File: src/rtl/logic_pll_reset_sequencer.sv
// Brings PLL lock-service channels up one at a time, then releases each clock domain a fixed delay after lock.
// Optional timeout retries are enabled by defining LOGIC_PLL_RESET_SEQUENCER_RETRY_EN.
module logic_pll_reset_sequencer #(
  parameter int unsigned     PLLS               = 2,
  parameter longint unsigned CLOCK_FREQUENCY_HZ = 64'd100_000_000,
  parameter longint unsigned LOCK_TIMEOUT_NS    = 64'd1_000_000,
  parameter longint unsigned RELEASE_DELAY_NS   = 64'd100,
  parameter int unsigned     RETRIES            = 3,
  localparam int unsigned    IDX_W              = (PLLS > 1) ? $clog2(PLLS) : 1
) (
  input  logic             aclk,
  input  logic             reset,
  input  logic             start,
  input  logic [PLLS-1:0]  locked,
  output logic [PLLS-1:0]  service_reset_n,
  output logic [PLLS-1:0]  domain_reset_n,
  output logic             ready,
  output logic             error,
  output logic [IDX_W-1:0] error_index
);

  function automatic longint unsigned ns_to_cycles(input longint unsigned ns);
    longint unsigned c;
    c = (ns * CLOCK_FREQUENCY_HZ + 64'd999_999_999) / 64'd1_000_000_000;
    return (c == 64'd0) ? 64'd1 : c;
  endfunction

  localparam longint unsigned TO_CYC  = ns_to_cycles(LOCK_TIMEOUT_NS);
  localparam longint unsigned DL_CYC  = ns_to_cycles(RELEASE_DELAY_NS);
  localparam longint unsigned MAX_CYC = (TO_CYC > DL_CYC) ? TO_CYC : DL_CYC;
  localparam int unsigned     CNT_W   = $clog2(MAX_CYC + 64'd1);
  localparam logic [CNT_W-1:0] TO_LOAD = CNT_W'(TO_CYC);
  localparam logic [CNT_W-1:0] DL_LOAD = CNT_W'(DL_CYC);
  localparam logic [CNT_W-1:0] CNT_ONE = CNT_W'(1);
  localparam logic [IDX_W-1:0] LAST    = IDX_W'(PLLS - 1);

  if (PLLS < 1 || PLLS > 16 || RETRIES < 1 || RETRIES > 15) begin : g_param_check
    $error("logic_pll_reset_sequencer: PLLS or RETRIES out of range");
  end

  typedef enum logic [2:0] {
    ST_IDLE, ST_ENABLE, ST_WAIT_LOCK, ST_DELAY, ST_RUN, ST_ERROR
`ifdef LOGIC_PLL_RESET_SEQUENCER_RETRY_EN
    , ST_RETRY
`endif
  } state_t;

  state_t           state, state_d;
  logic [IDX_W-1:0] idx, idx_d, eidx_d;
  logic [CNT_W-1:0] cnt, cnt_d;
  logic [PLLS-1:0]  srn_d, drn_d, sel;
  logic             ready_d, error_d, lost;
`ifdef LOGIC_PLL_RESET_SEQUENCER_RETRY_EN
  localparam logic [3:0] RETRY_MAX = 4'(RETRIES);
  logic [3:0] rcnt, rcnt_d;
`endif

  // A released domain whose PLL has dropped lock forces a full restart.
  assign lost = |(domain_reset_n & ~locked);

  // Next-state and next-output decode.
  always_comb begin
    state_d = state;
    idx_d   = idx;
    cnt_d   = cnt;
    srn_d   = service_reset_n;
    drn_d   = domain_reset_n;
    ready_d = 1'b0;
    error_d = 1'b0;
    eidx_d  = '0;
    sel      = '0;
    sel[idx] = 1'b1;
`ifdef LOGIC_PLL_RESET_SEQUENCER_RETRY_EN
    rcnt_d = rcnt;
`endif
    if (state != ST_ERROR && !start) begin
      state_d = ST_IDLE;
      idx_d   = '0;
      cnt_d   = '0;
      srn_d   = '0;
      drn_d   = '0;
`ifdef LOGIC_PLL_RESET_SEQUENCER_RETRY_EN
      rcnt_d  = 4'd0;
`endif
    end else begin
      case (state)
        ST_IDLE: begin
          idx_d   = '0;
          cnt_d   = '0;
          srn_d   = '0;
          drn_d   = '0;
          state_d = ST_ENABLE;
`ifdef LOGIC_PLL_RESET_SEQUENCER_RETRY_EN
          rcnt_d  = 4'd0;
`endif
        end
        ST_ENABLE: begin
          srn_d   = service_reset_n | sel;
          cnt_d   = TO_LOAD;
          state_d = ST_WAIT_LOCK;
        end
        ST_WAIT_LOCK: begin
          if (lost) begin
            state_d = ST_IDLE;
            idx_d   = '0;
            cnt_d   = '0;
            srn_d   = '0;
            drn_d   = '0;
          end else if (locked[idx]) begin
            state_d = ST_DELAY;
            cnt_d   = DL_LOAD;
`ifdef LOGIC_PLL_RESET_SEQUENCER_RETRY_EN
            rcnt_d  = 4'd0;
`endif
          end else if (cnt <= CNT_ONE) begin
`ifdef LOGIC_PLL_RESET_SEQUENCER_RETRY_EN
            if (rcnt >= RETRY_MAX) begin
              state_d = ST_ERROR;
              cnt_d   = '0;
              srn_d   = '0;
              drn_d   = '0;
              error_d = 1'b1;
              eidx_d  = idx;
            end else begin
              state_d = ST_RETRY;
              cnt_d   = '0;
              srn_d   = service_reset_n & ~sel;
              rcnt_d  = rcnt + 4'd1;
            end
`else
            state_d = ST_ERROR;
            cnt_d   = '0;
            srn_d   = '0;
            drn_d   = '0;
            error_d = 1'b1;
            eidx_d  = idx;
`endif
          end else begin
            cnt_d = cnt - CNT_ONE;
          end
        end
        // Delay runs for DL_CYC cycles counted from the edge that sampled lock.
        ST_DELAY: begin
          if (lost || !locked[idx]) begin
            state_d = ST_IDLE;
            idx_d   = '0;
            cnt_d   = '0;
            srn_d   = '0;
            drn_d   = '0;
          end else if (cnt <= CNT_ONE) begin
            cnt_d = '0;
            drn_d = domain_reset_n | sel;
            if (idx == LAST) begin
              state_d = ST_RUN;
            end else begin
              idx_d   = idx + IDX_W'(1);
              state_d = ST_ENABLE;
            end
          end else begin
            cnt_d = cnt - CNT_ONE;
          end
        end
`ifdef LOGIC_PLL_RESET_SEQUENCER_RETRY_EN
        // Service reset is low only while in RETRY; re-raised on leaving it.
        ST_RETRY: begin
          srn_d   = service_reset_n | sel;
          state_d = ST_ENABLE;
        end
`endif
        ST_RUN: begin
          if (lost) begin
            state_d = ST_IDLE;
            idx_d   = '0;
            srn_d   = '0;
            drn_d   = '0;
          end else begin
            ready_d = 1'b1;
          end
        end
        ST_ERROR: begin
          srn_d = '0;
          drn_d = '0;
          if (!start) begin
            state_d = ST_IDLE;
            idx_d   = '0;
          end else begin
            error_d = 1'b1;
            eidx_d  = error_index;
          end
        end
        default: begin
          state_d = ST_IDLE;
          idx_d   = '0;
          cnt_d   = '0;
          srn_d   = '0;
          drn_d   = '0;
        end
      endcase
    end
  end

  // State, counters and registered outputs.
  always_ff @(posedge aclk) begin
    if (reset) begin
      state           <= ST_IDLE;
      idx             <= '0;
      cnt             <= '0;
      service_reset_n <= '0;
      domain_reset_n  <= '0;
      ready           <= 1'b0;
      error           <= 1'b0;
      error_index     <= '0;
`ifdef LOGIC_PLL_RESET_SEQUENCER_RETRY_EN
      rcnt            <= 4'd0;
`endif
    end else begin
      state           <= state_d;
      idx             <= idx_d;
      cnt             <= cnt_d;
      service_reset_n <= srn_d;
      domain_reset_n  <= drn_d;
      ready           <= ready_d;
      error           <= error_d;
      error_index     <= eidx_d;
`ifdef LOGIC_PLL_RESET_SEQUENCER_RETRY_EN
      rcnt            <= rcnt_d;
`endif
    end
  end

endmodule

File: config.mk
export PLATFORM = asap7
export DESIGN_NAME = logic_pll_reset_sequencer
export DESIGN_NICKNAME = d
export VERILOG_FILES = /design/src/rtl/logic_pll_reset_sequencer.sv
export SDC_FILE = /design/constraint.sdc
export NUM_CORES = 1
export LEC_CHECK = 0
export BUFFER_PORTS_ARGS = -buffer_cell BUFx2_ASAP7_75t_R
export CAP_MARGIN = 10
export CELL_PAD_IN_SITES_DETAIL_PLACEMENT = 1
export CELL_PAD_IN_SITES_GLOBAL_PLACEMENT = 2
export CORE_ASPECT_RATIO = 0.5
export CORE_UTILIZATION = 43
export CORNER = TC
export DETAILED_ROUTE_END_ITERATION = 7
export PLACE_DENSITY = 0.89
export SYNTH_ARGS = -nofsm -noshare
export SYNTH_HDL_FRONTEND = slang
export SYNTH_SLANG_ARGS = --single-unit
File: constraint.sdc
# times in ps, capacitances in fF
create_clock -name aclk -period 640 [get_ports aclk]
set_clock_uncertainty 10 [all_clocks]
set_input_delay 64 -clock aclk [delete_from_list [all_inputs] [get_ports aclk]]
set_output_delay 64 -clock aclk [all_outputs]
set_load 10 [all_outputs]
==> flow_metrics.tcl, run 1 <==
set metrics [dict create \
    cts_setup_buffers 0 \
    diodes 0 \
    wl_per_cell_um 1.96 \
    finalSetupViolCount 0 \
    slew_violations 0 \
    whs_path_depth 3 \
    fin_crit_sh 0.561 \
    reg2reg_depth 6 \
    rsz0062_at_grt "false" \
    die_w_um 12.3 \
    top_layer_used "M5" \
    cts_hold_buffers 0 \
    cts_buffer_depth 2 \
    grt_pass1_vias 1582 \
    worst_hold_slack_ps 25.5 \
    vias 1581 \
    grt_pass1_wl_um 727 \
    min_to "error_index" \
    max_slew_margin 0.654 \
    timing.final.ws_setup_ps 281 \
    cp-end-kind "flip-flop" \
    nets 193 \
    power_density_mw_per_mm2 3870 \
    hold_violations 0 \
    die_y_um 7.17 \
    grt_max_degree 17 \
    drt-total-wl_um 438 \
    fin_setup_tns_ps 0 \
    ys_seq_elements 28 \
    drt-m2-wl_um 192 \
    ys_warn_count 1 \
    async_flop_share 0 \
    holdCritStartpoint "locked[1]" \
    fin_crit_ps 359 \
    regToRegStartpoint "state[2]" \
    drv_cap 0 \
    p_leak_nw 24.8 \
    yosysTopAreaCell "DFFHQNx1" \
    max_slew.worst_pin.slew_ps 111 \
    pre_cts_slack_ps 285 \
    initial_core_util 0.459 \
    ys_seq_area_frac 0.355 \
    cts_tree "built" \
    fillerInstances 335 \
    clock_latency_ps 55 \
    hp-class "in -> reg" \
    rr_endpoint "cnt[11]" \
    critical_path_class "reg -> reg" \
    cts-root-buf "BUFx2" \
    ios 12 \
    status "finished, final reports clean" \
    drtIter0Drc 66 \
    final_cell_mix "DFFHQNx1, OA21x2, INVx1, AND2x2, BUFx2" \
    numCtsBuffers 3 \
    clkSlewWorstSetupHoldPaths_ps 49 \
    ys_types 33 \
    placement_rows 18 \
    ir_drop_mv 1.14 \
    synth_area_leaders "DFFHQNx1, OA21x2, XNOR2x2, AND2x2, AND3x1" \
    die_area_um2 88.6 \
    wl_m3_um 209 \
    cp.arrival_ps 394 \
    postSynthCellCount 178 \
    fmax_mhz 2790 \
    globalRouteOverflowTotal 0 \
    syn-cell-area_um2 23.0 \
    avgSynthCellArea_um2 0.129 \
    hpwl_um 337 \
    routed-wl-m4_um 30 \
    track_usage 0.0642 \
    syn_nets 183 \
    final_antenna_net_count 0 \
    yosys_most_used_dff "DFFHQNx1" \
    htree_levels 1 \
    drive_gt1_frac 0.380 \
    start_kind "flip-flop" \
    via_per_inst 7.09 \
    drc 0 \
    cts.sinks 28 \
    portBuffers 11 \
    crit_fanout 15 \
    mostFrequentLayoutCell "DFFHQNx1" \
    place_congestion 0.521 \
    area_delta_synth_final_pct 6.40 \
    ff2ff_setup_slack_ps 281 \
    critPathRequiredTime_ps 675 \
    synth_top_area_frac 0.355 \
    post_cts_resize_count 0 \
    core_area_um2 50.1 \
    firstDrtPassIters 3 \
]
-- power breakdown --
part	leakage [nW]	total (mW)	switching [mW]	internal (mW)
combinational	18.4	0.0188	0.00949	0.00929
clock	0.281	0.0222	0.0167	0.00560
sequential	6.15	0.0538	0.00131	0.0525
-- registers in the layout, indices dropped and copies added (netlist names) --
name,count
idx,1
state,3
ready,1
error_index,1
cnt,17
service_reset_n,2
domain_reset_n,2
error,1
-- layer usage --
metal | GRT usage | vias up
M1 | - | 641
M2 | 0.150 | 862
M3 | 0.130 | 68
M4 | 0.0201 | 10
M5 | 0.00990 | 0
M6 | 0 | 0
M7 | 0 | -
-- layout make-up --
cell class	count	area, um2	area share
multi-input cells	127	13.4	0.548
flip-flops and latches	28	8.16	0.333
well taps	36	1.05	0.0429
repair buffers	11	0.802	0.0327
inverters	17	0.758	0.0310
clock buffers	3	0.219	0.00893
clock inverters	1	0.0729	0.00298
-- worst max-delay path by stage --
| stage | start | to | slack [ps] |
|---|---|---|---|
| final | state[2] | cnt[11] | 281 |
| after floorplan | idx | cnt[13] | 346 |
| after detailed placement | state[2] | cnt[6] | 285 |
| after global routing | state[2] | cnt[6] | 267 |
| after global placement | state[2] | cnt[13] | 290 |
| after CTS | state[2] | cnt[11] | 281 |
-- worst max-delay path, cell delays in order (launching register included) --
cell and delay [ps]:
DFFHQNx1 76, INVx1 36, NAND2x1 47, OA21x2 41, NOR2x1 53, OA21x2 55
OA21x2 29
-- per-stage QoR --
stage	std cells	area, um2	total power [mW]	utilization
after floorplan	178	23.0	0.0731	-
after global placement	219	24.2	0.0750	0.483
after detailed placement	219	24.2	0.0750	0.483
after CTS	223	24.5	0.0952	0.489
after global routing	223	24.5	0.0972	0.489
final	223	24.5	0.0949	0.489
-- cell usage after synthesis (2+ instances only) --
library cell,number
OR3x1,6
AO21x1,8
AND2x4,4
OR4x1,3
XNOR2x2,9
DFFHQNx1,28
BUFx6f,3
BUFx2,2
AND2x2,14
AND4x1,10
OAI21x1,4
AOI21x1,6
OA211x2,3
AND3x1,12
NOR2x1,9
OA21x2,20
INVx1,16
NAND2x1,6
-- logic make-up (layout without fill, tap and decap cells) --
family,after synthesis,in the layout,share of synthesized area
simple gates,69,69,0.288
xor+xnor,9,9,0.0627
compound gates,49,49,0.233
flops,28,28,0.355
buf+inv,23,32,0.0621
No activity file was read; power rests on OpenSTA's default activity.
==> run 2: changes to the inputs <==
Settings changed: ABC_AREA from default to 1, CORE_UTILIZATION 43 to 39, PLACE_DENSITY 0.89 to 0.83.
Clock period 640 ps to 373 ps, I/O delays scaled along.
==> run 2 against run 1 <==
  * Non-clock buffer count rose by 3
  * Via count increased by 7.8%
  * Sequential share of layout area decreased by 5.0 points
  * Total power rose by 83%
  * Synthesized area increased by 15%
  * Register-to-register slack worse by 230 ps
  * Clock power grew 110%
  * Maximum frequency rose by 12%
  * Setup slack lost 230 ps
  * Highest routed layer unchanged
  * Largest power group unchanged
==> flow_metrics.tcl, run 2 <==
set metrics [dict create \
    status "finished, final reports clean" \
    ff2ff_setup_slack_ps 52 \
    mostFrequentLayoutCell "INVx1" \
    hold_violations 0 \
    wl_per_cell_um 1.70 \
    grt_pass1_vias 1686 \
    post_cts_resize_count 0 \
    synth_area_leaders "DFFHQNx1, NAND2x1, NOR2x1, AOI21x1, NOR2x2" \
    netlist_top_cells_count "INVx1, DFFHQNx1, NAND2x1, NOR2x1" \
    reg2reg_depth 8 \
    area_delta_synth_final_pct 9.00 \
    drt-total-wl_um 469 \
    drtIter0Drc 22 \
    fin_crit_sh 0.860 \
    top_register "cnt" \
    htree_levels 1 \
    stdcell_count 276 \
    portBuffers 11 \
    hp-class "in -> reg" \
    clkSlewWorstSetupHoldPaths_ps 29 \
    fmax_mhz 3120 \
    reg_top3 "cnt: 17 flops, state: 3 flops" \
    holdCritStartpoint "reset" \
    die_w_um 13.6 \
    rr_endpoint "cnt[2]" \
    cp-end-kind "flip-flop" \
    crit_start "idx" \
    largest_reg_flops 17 \
    drc 0 \
    slew_violations 0 \
    place_congestion 0.495 \
    cts-root-buf "BUFx4" \
    vias 1704 \
    numCtsBuffers 3 \
    place_area_um2 28.3 \
    die_y_um 7.82 \
    syn_nets 224 \
    multi_input_area_um2 16.4 \
    initial_core_util 0.403 \
    drv_cap 0 \
    drive_gt1_frac 0.274 \
    min_to "cnt[7]" \
    p_leak_nw 27.1 \
    async_flop_share 0 \
    synth_top_area_frac 0.309 \
    ys_seq_area_frac 0.309 \
    grt_max_degree 16 \
    whs_path_depth 4 \
    yosysTopAreaCell "DFFHQNx1" \
    seqCellArea_um2 8.16 \
    firstDrtPassIters 2 \
    max_slew.worst_pin.slew_ps 73.2 \
    cts_setup_buffers 0 \
    track_usage 0.0589 \
    placement_rows 21 \
    syn-cell-area_um2 26.4 \
    cts_buffer_depth 2 \
    clock_latency_ps 56 \
    timing.final.ws_setup_ps 52.4 \
    dp.cells 272 \
    die_area_um2 107 \
    critical_path_class "reg -> reg" \
    cts.sinks 28 \
    finalPower_mw 0.174 \
    via_per_inst 6.17 \
    finalSetupViolCount 0 \
    diodes 0 \
    ys_warn_count 1 \
    ios 12 \
    core_area_um2 65.5 \
    power_density_mw_per_mm2 6050 \
    cts_tree "built" \
    crit_fanout 9 \
    nets 240 \
    worst_hold_slack_ps 14.9 \
    fillerInstances 436 \
    postSynthCellCount 219 \
    cp.arrival_ps 354 \
    yosys_most_used_dff "DFFHQNx1" \
    regToRegStartpoint "idx" \
    fin_setup_tns_ps 0 \
    final_cell_mix "INVx1, DFFHQNx1, NOR2x1, NAND2x1" \
    grt_pass1_wl_um 779 \
    pre_cts_slack_ps 55.2 \
    final_antenna_net_count 0 \
    globalRouteOverflowTotal 0 \
    ir_drop_mv 2.34 \
    design_area_um2 28.8 \
    ys_seq_elements 28 \
    avgSynthCellArea_um2 0.121 \
    start_kind "flip-flop" \
    max_slew_margin 0.771 \
    final_util 0.439 \
    ys_types 23 \
    cts_hold_buffers 0 \
    critPathRequiredTime_ps 406 \
    fin_crit_ps 321 \
    yosysMostFrequentCell "INVx1" \
    rsz0062_at_grt "false" \
    hpwl_um 379 \
]
-- run 2: cell types whose count changed in the layout (fill, tap and decap cells not counted), moves of 9 or more --
| cell | previous run | this run |
|---|---|---|
| NAND2x1 | 6 | 24 |
| INVx1 | 16 | 30 |
| NOR2x2 | 0 | 11 |
| OA21x2 | 20 | 11 |
| AOI21x1 | 6 | 16 |
| NOR2x1 | 9 | 24 |
| AND4x1 | 10 | 0 |
-- run 2: worst max path at each step --
stage	end	slack [ps]	depth (start not counted)
after floorplan	cnt[14]	86	8
after global placement	cnt[2]	61	8
after detailed placement	cnt[2]	55	8
after CTS	cnt[2]	53	8
after global routing	cnt[2]	38	8
final	cnt[2]	52	8
-- run 2: power breakdown --
part | switching (mW) | internal, mW
sequential | 0.00176 | 0.0900
clock | 0.0274 | 0.0196
combinational | 0.0207 | 0.0144
total | 0.0498 | 0.124
-- run 2: layout make-up --
cell class	count	share of cell area
Clock buffer	4	0.0147
Inverter	33	0.0517
Multi-Input combinational cell	155	0.570
Sequential cell	28	0.284
Tap cell	42	0.0426
Timing Repair Buffer	14	0.0370
-- run 2: critical path, stage by stage (launching register included) --
cell and delay [ps]:
DFFHQNx1 80, NOR2x2 22, AOI21x1 25, INVx2 17
NOR2x2 25, OAI21x1 34, AO21x1 32, BUFx3 36
AOI21x1 20
-- run 2: metal layers --
layer / up-vias / global-route usage / routed length [um] / part of all wire
M7: - / 0 / 0 / 0
M6: 0 / 0 / 0 / 0
M5: 0 / 0.0104 / 6 / 0.013
M4: 9 / 0.0174 / 23 / 0.049
M3: 38 / 0.123 / 229 / 0.49
M2: 926 / 0.134 / 209 / 0.45
M1: 731 / - / - / -
-- run 2: logic make-up after synthesis --
family,count (synthesis),share of synthesized area
AND/OR/NAND/NOR,88,0.332
XOR/XNOR,9,0.0547
flip-flops,28,0.309
buffers and inverters,36,0.0691
AO/OA/AOI/OAI,58,0.235
==> run 3: changes to the inputs <==
Clock period 373 ps to 320 ps, I/O delays scaled along.
==> run 3 against run 2 <==
  * Clock power rose by 3%
  * Total power is 14% higher
  * Setup slack got worse by 33 ps
  * Clock-buffer cell count decreased by 1
  * Sequential share of layout area down 0.33 points
  * Register-to-register slack got worse by 33 ps
  * Critical path type unchanged
==> flow_metrics.tcl, run 3 (same netlist as run 2, synthesis figures left out) <==
set metrics [dict create \
    cts-root-buf "BUFx4" \
    place_area_um2 28.8 \
    critPathSlowestCell "DFFHQNx1" \
    seqPwrFrac 0.542 \
    hpwl_um 394 \
    track_usage 0.0592 \
    fillerInstances 458 \
    ir_drop_mv 2.42 \
    die_area_um2 107 \
    crit_fanout 8 \
    holdCritStartpoint "reset" \
    p_sw_mw 0.0575 \
    ff2ff_setup_slack_ps 19 \
    hp-class "in -> reg" \
    nets 245 \
    rsz0062_at_grt "false" \
    place_congestion 0.508 \
    grt_pass1_wl_um 798 \
    drv_cap 0 \
    critical_path_class "reg -> reg" \
    use_m3 0.118 \
    largest_reg_flops 17 \
    min_to "cnt[7]" \
    cts_buffer_depth 2 \
    final_antenna_net_count 0 \
    final_cell_mix "INVx1, DFFHQNx1, NOR2x1, NAND2x1" \
    area_delta_synth_final_pct 10.3 \
    htree_levels 1 \
    p_clk_frac 0.244 \
    comb_power_share 0.214 \
    fmax_mhz 3330 \
    status "finished, final reports clean" \
    grt-busiest-layer "M2" \
    core_area_um2 65.5 \
    die_y_um 7.82 \
    clkSlewWorstSetupHoldPaths_ps 29 \
    worst_hold_slack_ps 11.2 \
    die_w_um 13.6 \
    m2_usage 0.144 \
    regToRegStartpoint "state[1]" \
    placement_rows 21 \
    drive_gt1_frac 0.290 \
    p_int_mw 0.140 \
    ios 12 \
    fin_crit_sh 0.940 \
    final_util 0.444 \
    grtUsagem4 0.0137 \
    hold_violations 0 \
    pre_cts_slack_ps 9.53 \
    switching_share 0.291 \
    vias 1774 \
    timing.final.ws_setup_ps 19.3 \
    cts_tree "built" \
    path_cells "INVx1, NOR2x1, BUFx3, OR3x1, OR3x1, AOI21x1" \
    start_kind "flip-flop" \
    grt_max_degree 15 \
    firstDrtPassIters 2 \
    cts.sinks 28 \
    grt_pass1_vias 1712 \
    rr_endpoint "cnt[14]" \
    via_per_inst 6.34 \
    diodes 0 \
    portBuffers 11 \
    globalRouteOverflowTotal 0 \
    cp-end-kind "flip-flop" \
    cts_setup_buffers 0 \
    critPathRequiredTime_ps 352 \
    power_density_mw_per_mm2 6790 \
    reg_top3 "cnt: 17 flops, state: 3 flops" \
    clock_latency_ps 55 \
    drt-total-wl_um 483 \
    mostFrequentLayoutCell "INVx1" \
    crit_path_frequent_cell "OR3x1" \
    initial_core_util 0.403 \
    cp.arrival_ps 333 \
    design_area_um2 29.1 \
    max_slew_margin 0.768 \
    drtIter0Drc 26 \
    fin_crit_ps 301 \
    slew_violations 0 \
    whs_path_depth 4 \
    finalSetupViolCount 0 \
    wl_per_cell_um 1.73 \
    max_slew.worst_pin.slew_ps 74.4 \
    p_leak_nw 28.0 \
    top_register "cnt" \
    cpPeakStageDelay_ps 77 \
    fin_setup_tns_ps 0 \
    reg2reg_depth 6 \
    drc 0 \
    numCtsBuffers 3 \
]
-- run 3: cell count changes in the layout (fill, tap and decap cells not counted) --
cell / previous run / this run
INVx1: 30 / 29
BUFx3: 3 / 8
INVx2: 3 / 4
BUFx4f: 1 / 0
-- run 3: timing repair --
action / in CTS / in global routing
endpoints found under the setup margin: 0 / 4
gates resized for setup: 0 / 1
endpoints found under the hold margin: 0 / 0
hold buffers: 0 / 0
-- run 3: metrics by stage --
stage | power [mW] | instances
after floorplan | 0.148 | 219
after global placement | 0.153 | 277
after detailed placement | 0.154 | 277
after CTS | 0.199 | 280
after global routing | 0.202 | 280
final | 0.198 | 280
-- run 3: final cells by class --
type                       instances  area (um2)  area share
tap                               42        1.22      0.0421
sequential                        28        8.16       0.281
inverter                          33        1.50      0.0516
clock buffer                       3       0.306      0.0105
timing repair buffer              19        1.50      0.0516
multi-input combinational        155        16.4       0.564
-- run 3: critical path, delay by kind of cell, from the launching register on --
kind	cells	cell delay [ps]
flip-flops	1	77
AO/OA/AOI/OAI	1	12
AND/OR/NAND/NOR	3	112
buffers and inverters	2	74
-- run 3: worst max path at each step --
stage                  start  endpoint  cells past startpoint
floorplan                idx   cnt[14]                      8
global placement    state[1]   cnt[14]                      6
detailed placement  state[1]   cnt[14]                      6
CTS                 state[1]   cnt[14]                      6
global route        state[1]   cnt[14]                      6
finish              state[1]   cnt[14]                      6
-- run 3: power groups by stage --
stage                     combinational [mW]  sequential, mW  clock, mW
final                                 0.0423           0.107     0.0483
after global routing                  0.0441           0.107     0.0511
after CTS                             0.0425           0.107     0.0490
after detailed placement              0.0424           0.112          0
after global placement                0.0419           0.112          0
after floorplan                       0.0363           0.111          0
-- run 3: per-layer routing --
metal	routed length (um)	vias to the layer above
M1	-	740
M2	230	987
M3	225	37
M4	19	10
M5	8	0
M6	0	0
M7	0	-
